**src/rtl/audio_pkg.sv**
```systemverilog
// Shared audio-path definitions: clock rate, sample type and LFO direction codes.
package audio_pkg;

    localparam int unsigned CLK_HZ   = 50_000_000;
    localparam int          DATA_W   = 24;
    localparam int          LFO_BITS = 10;

    typedef logic signed [DATA_W-1:0] sample_t;

    // Triangle direction state: counting down toward 0, or up toward MAX.
    localparam logic [0:0] DIR_DOWN = 1'b0;
    localparam logic [0:0] DIR_UP   = 1'b1;

endpackage

```
**src/rtl/tremolo_lfo.sv**
```systemverilog
// Triangle LFO: a phase accumulator produces at most one tick per clock at
// 'frequency' ticks per second; each tick walks the triangle one step.
module tremolo_lfo
    import audio_pkg::*;
#(
    parameter int unsigned CLK_HZ   = audio_pkg::CLK_HZ,
    parameter int          LFO_BITS = audio_pkg::LFO_BITS
) (
    input  logic                CLK,
    input  logic                RESET_N,
    input  logic                hold,
    input  logic [31:0]         frequency,
    output logic                tick,
    output logic [LFO_BITS-1:0] lfo_level
);

    localparam logic [LFO_BITS-1:0] MAX       = '1;
    localparam logic [31:0]         CLK_LIM   = 32'(CLK_HZ);
    localparam logic [32:0]         CLK_LIM33 = 33'(CLK_HZ);

    logic [31:0] acc;
    logic [31:0] freq_c;
    logic [32:0] sum;
    logic [0:0]  dir;

    // Clamp the rate to one tick per clock and decide whether this clock ticks.
    always_comb begin
        freq_c = (frequency > CLK_LIM) ? CLK_LIM : frequency;
        sum    = {1'b0, acc} + {1'b0, freq_c};
        tick   = !hold && (sum >= CLK_LIM33);
    end

    // Accumulator and triangle; hold pins everything at the reset state so
    // re-enabling restarts from full gain.
    always_ff @(posedge CLK or negedge RESET_N) begin
        if (!RESET_N) begin
            acc       <= '0;
            lfo_level <= MAX;
            dir       <= DIR_DOWN;
        end else if (hold) begin
            acc       <= '0;
            lfo_level <= MAX;
            dir       <= DIR_DOWN;
        end else begin
            acc <= tick ? 32'(sum - CLK_LIM33) : sum[31:0];
            if (tick) begin
                if (dir == DIR_DOWN) begin
                    if (lfo_level == '0) begin
                        dir       <= DIR_UP;
                        lfo_level <= LFO_BITS'(1);
                    end else begin
                        lfo_level <= lfo_level - LFO_BITS'(1);
                    end
                end else begin
                    if (lfo_level == MAX) begin
                        dir       <= DIR_DOWN;
                        lfo_level <= MAX - LFO_BITS'(1);
                    end else begin
                        lfo_level <= lfo_level + LFO_BITS'(1);
                    end
                end
            end
        end
    end

endmodule

```
**src/rtl/tremolo_modulator.sv**
```systemverilog
// Tremolo: scales each codec sample by a gain derived from the triangle LFO.
// Fixed two-clock latency, one sample accepted per clock.
//
// Handshake: in_valid is a one-clock strobe marking in_sample as valid; there
// is no ready (the codec cannot be stalled). out_valid is a one-clock strobe
// exactly two clocks after the matching in_valid; out_sample holds between
// strobes.
module tremolo_modulator
    import audio_pkg::*;
#(
    parameter int unsigned CLK_HZ      = audio_pkg::CLK_HZ,
    parameter int          DATA_W      = audio_pkg::DATA_W,
    parameter int          LFO_BITS    = audio_pkg::LFO_BITS,
    parameter int          DEPTH_SHIFT = 0
) (
    input  logic                     CLK,
    input  logic                     RESET_N,
    input  logic                     disabled,
    input  logic [31:0]              frequency,
    input  logic                     in_valid,
    input  logic signed [DATA_W-1:0] in_sample,
    output logic                     out_valid,
    output logic signed [DATA_W-1:0] out_sample,
    output logic [LFO_BITS-1:0]      lfo_level
);

    localparam int                  PROD_W = DATA_W + LFO_BITS + 1;
    localparam logic [LFO_BITS-1:0] MAX    = '1;

    logic                     lfo_tick;
    logic [LFO_BITS-1:0]      gain;
    logic                     s1_valid;
    logic                     s1_bypass;
    logic signed [DATA_W-1:0] s1_sample;
    logic [LFO_BITS-1:0]      s1_gain;
    logic signed [PROD_W-1:0] prod;
    logic signed [DATA_W-1:0] scaled;

    tremolo_lfo #(
        .CLK_HZ   (CLK_HZ),
        .LFO_BITS (LFO_BITS)
    ) u_lfo (
        .CLK       (CLK),
        .RESET_N   (RESET_N),
        .hold      (disabled),
        .frequency (frequency),
        .tick      (lfo_tick),
        .lfo_level (lfo_level)
    );

    // Gain: depth shift shrinks the dip below MAX; gain stays under 2^LFO_BITS
    // so the rescaled product always fits back into DATA_W.
    always_comb begin
        gain   = MAX - ((MAX - lfo_level) >> DEPTH_SHIFT);
        prod   = PROD_W'(s1_sample) * PROD_W'($signed({1'b0, s1_gain}));
        scaled = DATA_W'(prod >>> LFO_BITS);
    end

    // Stage 1: capture the sample with the gain (or bypass flag) current at arrival.
    always_ff @(posedge CLK or negedge RESET_N) begin
        if (!RESET_N) begin
            s1_valid  <= 1'b0;
            s1_bypass <= 1'b0;
            s1_sample <= '0;
            s1_gain   <= '0;
        end else begin
            s1_valid <= in_valid;
            if (in_valid) begin
                s1_sample <= in_sample;
                s1_gain   <= gain;
                s1_bypass <= disabled;
            end
        end
    end

    // Stage 2: multiply/rescale or pass through; output register holds between strobes.
    always_ff @(posedge CLK or negedge RESET_N) begin
        if (!RESET_N) begin
            out_valid  <= 1'b0;
            out_sample <= '0;
        end else begin
            out_valid <= s1_valid;
            if (s1_valid) begin
                out_sample <= s1_bypass ? s1_sample : scaled;
            end
        end
    end

endmodule
```
**config.mk**
```make
export PLATFORM = ihp-sg13g2
export DESIGN_NAME = tremolo_modulator
export DESIGN_NICKNAME = d
export VERILOG_FILES = /design/src/rtl/audio_pkg.sv /design/src/rtl/tremolo_lfo.sv /design/src/rtl/tremolo_modulator.sv
export SDC_FILE = /design/constraint.sdc
export NUM_CORES = 1
export LEC_CHECK = 0
export BUFFER_PORTS_ARGS = -buffer_cell sg13g2_buf_4
export CAP_MARGIN = 15
export CORE_UTILIZATION = 60
export CTS_BUF_LIST = sg13g2_buf_8 sg13g2_buf_16
export DETAILED_ROUTE_END_ITERATION = 10
export HOLD_SLACK_MARGIN = 0.06
export PLACE_DENSITY = 0.82
export SLEW_MARGIN = 20
export SYNTH_ARGS = -nofsm -noshare
export SYNTH_HDL_FRONTEND = slang
export SYNTH_SLANG_ARGS = --single-unit
export TNS_END_PERCENT = 20
```
**constraint.sdc**
```tcl
create_clock -name CLK -period 6.2 [get_ports CLK]
set_clock_uncertainty 0.1 [all_clocks]
set_input_delay 0.93 -clock CLK [delete_from_list [all_inputs] [get_ports CLK]]
set_output_delay 0.93 -clock CLK [all_outputs]
set_load 0.005 [all_outputs]
```
==> results of run 1 <==
==> state kept, by name, summed over array words and instances (netlist names) <==
| register | count |
|---|---|
| u_lfo.lfo_level | 10 |
| out_sample | 24 |
| u_lfo.acc | 32 |
| s1_bypass | 1 |
| out_valid | 1 |
| s1_gain | 10 |
| s1_valid | 1 |
| u_lfo.dir | 1 |
| s1_sample | 24 |
==> routing by layer <==
| metal | global-route usage [%] | routed length [µm] | vias to the layer above |
|---|---|---|---|
| Metal1 | - | - | 10100 |
| Metal2 | 32.8 | 37700 | 9227 |
| Metal3 | 18.0 | 29200 | 1002 |
| Metal4 | 0.698 | 5760 | 18 |
| Metal5 | 0.0513 | 114 | - |
==> synth_stat cells, types with 80 or more instances <==
cell / number
sg13g2_dfrbpq_1: 104
sg13g2_o21ai_1: 325
sg13g2_xor2_1: 104
sg13g2_nand2_1: 438
sg13g2_nor2_1: 238
sg13g2_or2_1: 80
sg13g2_a21oi_1: 215
sg13g2_buf_1: 246
sg13g2_inv_1: 116
sg13g2_a22oi_1: 95
sg13g2_nand2b_1: 80
sg13g2_xnor2_1: 349
sg13g2_and2_1: 97
==> final timing paths <==
path / slack, ps / endpoint / from / depth (start not counted)
max: 530 / u_lfo.lfo_level[3] / frequency[15] / 29
min: 200 / out_sample[2] / out_sample[2] / 2
max reg2reg: 700 / out_sample[22] / s1_gain[3] / 30
min reg2reg: 200 / out_sample[2] / out_sample[2] / 2
max in group asynchronous: 3970 / s1_sample[2] / RESET_N / 6
min in group asynchronous: 720 / out_sample[13] / RESET_N / 1
==> critical path, delay by kind of cell <==
kind | cells | cell delay, ps
AO/OA/AOI/OAI | 14 | 2170
AND/OR/NAND/NOR | 10 | 1770
buffers and inverters | 5 | 860
==> cells by family after synthesis <==
kind of cell           Yosys count  synth area share (%)
AND/OR/NAND/NOR               1222                  30.3
AO/OA/AOI/OAI                  748                  22.0
XOR/XNOR                       453                  19.4
buffers and inverters          437                  10.3
flip-flops                     104                  15.0
multiplexers                    57                  3.05
==> area by class of cell <==
cell class	instances	area, µm²	share of cell area (%)
timing repair buffer	297	2840	8.19
inverter	116	631	1.82
multi-input combinational	2480	25300	73.0
sequential	104	5090	14.7
clock inverter	8	43.5	0.126
clock buffer	17	749	2.16
==> metrics by stage <==
stage	setup slack (ps)	std cells
2_1_floorplan	1300	3021
4_1_cts	656	3022
3_3_place_gp	641	2997
6_report	535	3022
3_5_place_dp	407	2997
5_1_grt	125	3022
==> results.py, run 1 <==
metrics = {
    "cells_and_area": {
        "layout.cell_area.non_filler_um2": 34700,
        "syn_to_final_growth_pct": 2.32,
        "insertedDiodeCount": 0,
        "fill_cells": 2996,
        "nNetsFinal": 3076,
        "highest_count_cells_in_the_layout_ignoring_fill_and_taps": "sg13g2_nand2_1, sg13g2_xnor2_1, sg13g2_o21ai_1",
        "finish.utilization_pct": 62.4,
        "layout.cells.most_common": "sg13g2_nand2_1",
        "share_of_layout_cells_above_drive_strength_1_pct": 4.04,
    },
    "global_route": {
        "grt_pass1_wl_um": 116000,
        "vias_in_the_first_global_route": 18800,
        "global_route_total_overflow": 0,
        "global_router_s_overall_resource_usage_pct": 12.5,
        "grt_start_max_net_pins": 17,
        "antenna_found_initial": 0,
    },
    "floorplanning": {
        "core_area_um2": 55600,
        "num_io_pins": 95,
        "initial_core_util_pct": 61.0,
        "number_of_tapcells": 0,
        "dieWidth_um": 273,
        "dieArea_um2": 74400,
        "row_count": 62,
        "die_h_um": 273,
    },
    "critical_path": {
        "slowest_stage_cell_on_the_critical_path": "sg13g2_a221oi_1",
        "critical_path.startpoint_type": "input port",
        "critical-path-max-stage-delay_ps": 400,
        "required_ps": 6270,
        "path_max_fanout": 8,
        "critPathKind": "in2reg",
        "worst_setup_path_end_kind": "flip-flop",
        "critPathMostFrequentCell": "sg13g2_o21ai_1",
        "timing.critical_path.arrival_ps": 5740,
    },
    "drt": {
        "via_per_inst": 6.74,
        "wl_um": 72700,
        "wire_per_inst_um": 24.1,
        "drt_pre_antenna_iters": 7,
        "route.vias.total": 20400,
        "final_antenna_net_count": 0,
        "drtIter0Drc": 1670,
        "drc": 0,
    },
    "timing": {
        "fmax_ghz": 0.177,
        "period_needed_ps": 5670,
        "hold_viol_final": 0,
        "maxSlewHeadroom_pct": 82.4,
        "fin_setup_tns_ps": 0,
        "final_min_period_over_clock_period_pct": 91.4,
        "tightest_slew_ps": 442,
        "timing.final.max_slew_violations": 0,
        "final-setup-viol-count": 0,
        "grt_setup_unrepaired": "no",
        "fanout_violations": 1,
        "timing.hold.ws_ps": 204,
    },
    "logic_synthesis": {
        "syn-num-nets": 3081,
        "syn-cell-area_um2": 33900,
        "netlist_top_cells_area": "sg13g2_dfrbpq_1, sg13g2_xnor2_1, sg13g2_nand2_1, sg13g2_o21ai_1, sg13g2_a21oi_1",
        "synth-seq-area-share_pct": 15.0,
        "ys_dominant_reg_cell": "sg13g2_dfrbpq_1",
        "yosys_warnings": 1,
        "synth_top_cell_by_area": "sg13g2_dfrbpq_1",
        "synth_cell_types": 34,
        "netlist_instances": 3021,
        "synth.avg_cell_area_um2": 11.2,
        "yosys_register_bits": 104,
        "yosysTopAreaCellShare_pct": 15.0,
    },
    "min_path": {
        "timing.hold.worst.class": "reg2reg",
    },
    "placed_design": {
        "routabilityCongestion": 0.514,
        "estimated_wirelength_of_the_detail_placed_design_um": 59600,
        "total_cell_area_at_the_placement_stage_um2": 33900,
        "port_buffers": 94,
    },
    "clocking": {
        "clk_path_buf_depth": 2,
        "cts_hold_repair.buffers": 0,
        "worstSkewPairLatency_ps": 310,
        "cts_sinks": 104,
        "cts_repair_resize_count": 0,
        "ctsHtreeMaxLevel": 4,
        "clkTransAtPathRegs_ps": 30,
        "cts-buffers-inserted": 17,
        "cts-root-buf": "sg13g2_buf_8",
        "postCtsSetupBuffers": 0,
        "cts_tree": "built",
    },
    "status": {
        "outcome": "complete, but fails checks",
        "violations": "fanout limit",
    },
    "job": {
        "max-cap-violations": 0,
    },
}
Power of run 1 is not shown: default switching activity piles up to over one toggle a cycle in this logic, so the estimate is an artifact.
==> run 2: changes to the inputs <==
CAP_MARGIN = not set   (was 15)
CORE_UTILIZATION = 50   (was 60)
MAX_ROUTING_LAYER = Metal4   (was not set)
PLACE_DENSITY = 0.7   (was 0.82)
==> run 2 against run 1 <==
Compared with the run above: the flow still finishes with violations (fanout limit); routed wire length fell by 0.34%; global-route usage grew 2.2 points; via count is 2.1% lower; flip-flop and latch count is the same; first-iteration DRC count fell by 11%; die area up 17%; hold slack about the same; cell area is 0.10% higher.
==> results.py, run 2 (synthesis results as in run 1) <==
metrics = {
    "timing": {
        "period_needed_ps": 5670,
        "final-setup-viol-count": 0,
        "hold_viol_final": 0,
        "fmax_ghz": 0.176,
        "final_min_period_over_clock_period_pct": 91.5,
        "timing.final.max_slew_violations": 0,
        "fanout_violations": 1,
        "maxSlewHeadroom_pct": 81.7,
        "grt_setup_unrepaired": "no",
        "fin_setup_tns_ps": 0,
        "tightest_slew_ps": 459,
    },
    "clocking": {
        "ctsHtreeMaxLevel": 4,
        "postCtsSetupBuffers": 0,
        "cts-buffers-inserted": 17,
        "clk_path_buf_depth": 2,
        "cts_tree": "built",
        "cts-root-buf": "sg13g2_buf_8",
        "cts_sinks": 104,
        "worstSkewPairLatency_ps": 310,
        "cts_repair_resize_count": 0,
        "cts_hold_repair.buffers": 0,
        "clkTransAtPathRegs_ps": 30,
    },
    "drt": {
        "drt_pre_antenna_iters": 5,
        "drtIter0Drc": 1492,
        "wl_um": 72500,
        "route.vias.total": 19900,
        "via_per_inst": 6.59,
        "drc": 0,
        "final_antenna_net_count": 0,
        "wire_per_inst_um": 24.0,
    },
    "critical_path": {
        "required_ps": 6290,
        "critical-path-max-stage-delay_ps": 390,
        "critPathMostFrequentCell": "sg13g2_o21ai_1",
        "critical_path.startpoint_type": "input port",
        "critPathKind": "in2reg",
        "slowest_stage_cell_on_the_critical_path": "sg13g2_a221oi_1",
        "origin_of_the_critical_flop_to_flop_path": "s1_gain[2]",
        "ff2ff_setup_slack_ps": 740,
        "worst_setup_path_end_kind": "flip-flop",
        "path_max_fanout": 8,
        "regToRegEndpoint": "out_sample[22]",
        "depth_of_the_worst_register_to_register_path": 30,
        "timing.critical_path.arrival_ps": 5760,
    },
    "cells_and_area": {
        "finish.utilization_pct": 52.0,
        "insertedDiodeCount": 0,
        "fill_cells": 4069,
        "layout.cells.most_common": "sg13g2_nand2_1",
        "highest_count_cells_in_the_layout_ignoring_fill_and_taps": "sg13g2_nand2_1, sg13g2_xnor2_1, sg13g2_o21ai_1",
        "top_register_by_number_of_flip_flops": "u_lfo.acc",
        "largest_reg_flops": 32,
        "reg_top3": "u_lfo.acc (32), out_sample (24), s1_sample (24)",
        "nNetsFinal": 3081,
        "multi_input_area_um2": 25300,
        "area.sequential_um2": 5090,
        "share_of_layout_cells_above_drive_strength_1_pct": 4.03,
        "syn_to_final_growth_pct": 2.43,
        "final_cells": 3027,
    },
    "global_route": {
        "global_router_s_overall_resource_usage_pct": 14.7,
        "grt_start_max_net_pins": 17,
        "vias_in_the_first_global_route": 19000,
        "global_route_total_overflow": 0,
        "antenna_found_initial": 0,
        "grt_pass1_wl_um": 117000,
    },
    "floorplanning": {
        "initial_core_util_pct": 50.8,
        "core_area_um2": 66700,
        "dieWidth_um": 295,
        "row_count": 68,
        "dieArea_um2": 87300,
        "number_of_tapcells": 0,
        "num_io_pins": 95,
        "die_h_um": 295,
    },
    "status": {
        "outcome": "complete, but fails checks",
        "violations": "fanout limit",
    },
    "min_path": {
        "timing.hold.worst.class": "reg2reg",
        "hold_path_startpoint": "out_sample[3]",
        "hold_path_end": "out_sample[3]",
        "worst_hold_path.num_cells": 2,
    },
    "placed_design": {
        "estimated_wirelength_of_the_detail_placed_design_um": 60300,
        "port_buffers": 94,
        "routabilityCongestion": 0.617,
        "placed_cells": 3002,
    },
    "job": {
        "max-cap-violations": 0,
    },
}
## run 2: cell types whose count changed in the layout (fill, tap and decap cells not counted), sizes merged
cell,change
buf,+5
## run 2: metal layers
metal	track usage, %	vias to the layer above	wire, µm
Metal1	-	10100	-
Metal2	27.6	8992	37900
Metal3	15.7	811	30100
Metal4	0.413	0	4480
Metal5	-	-	0
## run 2: worst max-delay path: cells and delay by family
kind / cells / cell delay (ps)
buffers and inverters: 5 / 820
AO/OA/AOI/OAI: 12 / 1850
XOR/XNOR: 1 / 130
AND/OR/NAND/NOR: 12 / 2040
## run 2: worst max path at each step
stage | startpoint | endpoint | cells past startpoint
after floorplan | frequency[15] | u_lfo.acc[22] | 33
after global routing | frequency[15] | u_lfo.lfo_level[1] | 30
after CTS | frequency[15] | u_lfo.lfo_level[1] | 30
after detailed placement | frequency[15] | u_lfo.lfo_level[2] | 29
final | frequency[15] | u_lfo.lfo_level[1] | 30
after global placement | frequency[15] | u_lfo.lfo_level[1] | 30
## run 2: layout make-up
type,count,share of cell area (%)
Inverter,116,1.82
Clock buffer,17,2.16
Sequential cell,104,14.7
Multi-Input combinational cell,2480,72.9
Timing Repair Buffer,302,8.28
Clock inverter,8,0.125
## run 2: stage by stage
stage	cell area, µm²	setup WS, ps	hold slack [ps]
after floorplan	33900	1300	91.1
after global placement	33900	607	190
after detailed placement	33900	384	193
after CTS	34700	689	206
after global routing	34700	155	220
final	34700	529	203
Power of run 2 is left out for the same reason.
==> run 3: changes to the inputs <==
ABC_AREA = 1   (was not set)
CAP_MARGIN = 20   (was not set)
PLACE_DENSITY = 0.71   (was 0.7)
==> run 3 against run 2 <==
Compared with the run above: the flow still finishes with violations (fanout limit); hold slack worse by 12 ps; routed wire length is 22% lower; core utilization is 1.9 points higher; global-route usage is 1.1 points lower; die area is 14% lower; critical path type unchanged; largest cell class unchanged.
==> results.py, run 3 <==
metrics = {
    "critical_path": {
        "path_max_fanout": 8,
        "critPathKind": "in2reg",
        "slowest_stage_cell_on_the_critical_path": "sg13g2_nand3_1",
        "critical_path.startpoint_type": "input port",
        "critical-path-max-stage-delay_ps": 260,
        "critPathMostFrequentCell": "sg13g2_nand2_2",
        "worst_setup_path_end_kind": "flip-flop",
        "required_ps": 6290,
        "timing.critical_path.arrival_ps": 4900,
    },
    "drt": {
        "drt_metal2_wl_um": 30000,
        "wire_per_inst_um": 20.7,
        "drc": 0,
        "metal3_wirelength_um": 24300,
        "drtIter0Drc": 780,
        "wl_um": 56300,
        "route.vias.total": 15500,
        "final_antenna_net_count": 0,
        "via_per_inst": 5.72,
        "detail_route_metal4_wl_um": 1940,
        "drt_pre_antenna_iters": 5,
    },
    "global_route": {
        "grt_pass1_wl_um": 92200,
        "antenna_found_initial": 0,
        "vias_in_the_first_global_route": 15500,
        "global_router_s_overall_resource_usage_pct": 13.5,
        "grt_start_max_net_pins": 17,
        "global_route_total_overflow": 0,
    },
    "timing": {
        "hold_viol_final": 0,
        "tightest_slew_ps": 350,
        "timing.final.max_slew_violations": 0,
        "fanout_violations": 1,
        "final-setup-viol-count": 0,
        "grt_setup_unrepaired": "no",
        "maxSlewHeadroom_pct": 86.1,
        "fin_setup_tns_ps": 0,
        "final_min_period_over_clock_period_pct": 77.6,
        "fmax_ghz": 0.208,
        "period_needed_ps": 4810,
    },
    "cells_and_area": {
        "layout.cells.most_common": "sg13g2_nand2_1",
        "largest_reg_flops": 32,
        "syn_to_final_growth_pct": 5.42,
        "top_register_by_number_of_flip_flops": "u_lfo.acc",
        "share_of_layout_cells_above_drive_strength_1_pct": 8.80,
        "reg_top3": "u_lfo.acc (32), out_sample (24), s1_sample (24)",
        "highest_count_cells_in_the_layout_ignoring_fill_and_taps": "sg13g2_nand2_1, sg13g2_inv_1, sg13g2_xnor2_1",
        "insertedDiodeCount": 0,
        "nNetsFinal": 2770,
    },
    "floorplanning": {
        "number_of_tapcells": 0,
        "num_io_pins": 95,
        "die_h_um": 274,
        "core_area_um2": 55800,
        "dieWidth_um": 274,
        "initial_core_util_pct": 51.1,
        "dieArea_um2": 75000,
        "row_count": 62,
    },
    "clocking": {
        "postCtsSetupBuffers": 0,
        "cts-root-buf": "sg13g2_buf_8",
        "cts_sinks": 104,
        "clkTransAtPathRegs_ps": 30,
        "cts_tree": "built",
        "cts_hold_repair.buffers": 0,
        "cts_repair_resize_count": 0,
        "clk_path_buf_depth": 2,
        "ctsHtreeMaxLevel": 4,
        "cts-buffers-inserted": 17,
        "worstSkewPairLatency_ps": 310,
    },
    "min_path": {
        "timing.hold.worst.class": "reg2reg",
    },
    "logic_synthesis": {
        "netlist_top_cells_area": "sg13g2_dfrbpq_1, sg13g2_nand2_1, sg13g2_xnor2_1, sg13g2_xor2_1, sg13g2_inv_1",
        "yosys_warnings": 1,
        "syn-cell-area_um2": 28500,
        "ys_dominant_reg_cell": "sg13g2_dfrbpq_1",
        "synth_top_cell_by_area": "sg13g2_dfrbpq_1",
        "synth.avg_cell_area_um2": 11.0,
        "yosysMostFrequentCell": "sg13g2_nand2_1",
        "yosysTopAreaCellShare_pct": 17.9,
        "syn-num-nets": 2647,
        "netlist_instances": 2587,
        "yosys_register_bits": 104,
        "post_synth_most_frequent_cells": "sg13g2_nand2_1, sg13g2_inv_1, sg13g2_xnor2_1",
        "synth-seq-area-share_pct": 17.9,
        "synth_cell_types": 39,
    },
    "placed_design": {
        "routabilityCongestion": 0.654,
        "estimated_wirelength_of_the_detail_placed_design_um": 47700,
        "port_buffers": 94,
    },
    "status": {
        "violations": "fanout limit",
        "outcome": "complete, but fails checks",
    },
    "job": {
        "max-cap-violations": 0,
    },
}
[run 3: cell count changes after synthesis, sizes merged, moves of 34 or more]
cell,previous run,this run
a21oi,217,183
a221oi,47,1
a22oi,95,9
buf,321,105
inv,116,345
mux2,57,1
nand2,443,592
nand3,47,109
nand4,59,8
o21ai,325,172
or2,80,5
xnor2,349,217
xor2,104,203
[run 3: through the flow]
stage	hold slack, ps	setup WS [ps]	utilization [%]	cell area (µm²)	std cells
6_report	191	1390	53.9	30100	2716
5_1_grt	207	970	53.9	30100	2716
4_1_cts	196	1380	53.9	30100	2716
3_5_place_dp	187	1050	52.5	29300	2691
3_3_place_gp	183	1180	52.5	29300	2691
2_1_floorplan	91.1	2090	-	28500	2587
[run 3: path summary, 6_finish.rpt]
kind	end	cells after the start	startpoint	slack, ps
min	out_sample[11]	2	out_sample[11]	190
min reg2reg	out_sample[11]	2	out_sample[11]	190
max	u_lfo.acc[12]	40	frequency[20]	1390
max in group asynchronous	u_lfo.acc[17]	5	RESET_N	4310
max reg2reg	out_sample[21]	32	s1_gain[3]	1860
min in group asynchronous	u_lfo.acc[0]	1	RESET_N	710
[run 3: cell families (layout without fill, tap and decap cells)]
kind of cell           Yosys count  in the layout  share of synthesized area, %
AND/OR/NAND/NOR               1184           1184                          34.2
buffers and inverters          451            580                          11.9
AO/OA/AOI/OAI                  427            427                          14.6
XOR/XNOR                       420            420                          21.4
flip-flops                     104            104                          17.9
multiplexers                     1              1                        0.0636
[run 3: area by class of cell]
cell class,count,area [µm²]
inverter,345,1930
sequential,104,5090
multi-input combinational,2032,20000
timing repair buffer,210,2210
fill,3404,25700
clock inverter,8,43.5
clock buffer,17,749
[run 3: layer usage]
metal / GRT usage [%] / part of all wire [%]
Metal2: 24.1 / 53
Metal3: 15.7 / 43
Metal4: 0.244 / 3.4
Metal5: - / 0
[run 3: worst max-delay path: cells and delay by family]
family          cells  cell delay [ps]
simple gates       33             2930
buf+inv             4              540
compound gates      2              300
xor+xnor            1              160
Power of run 3 is left out for the same reason.
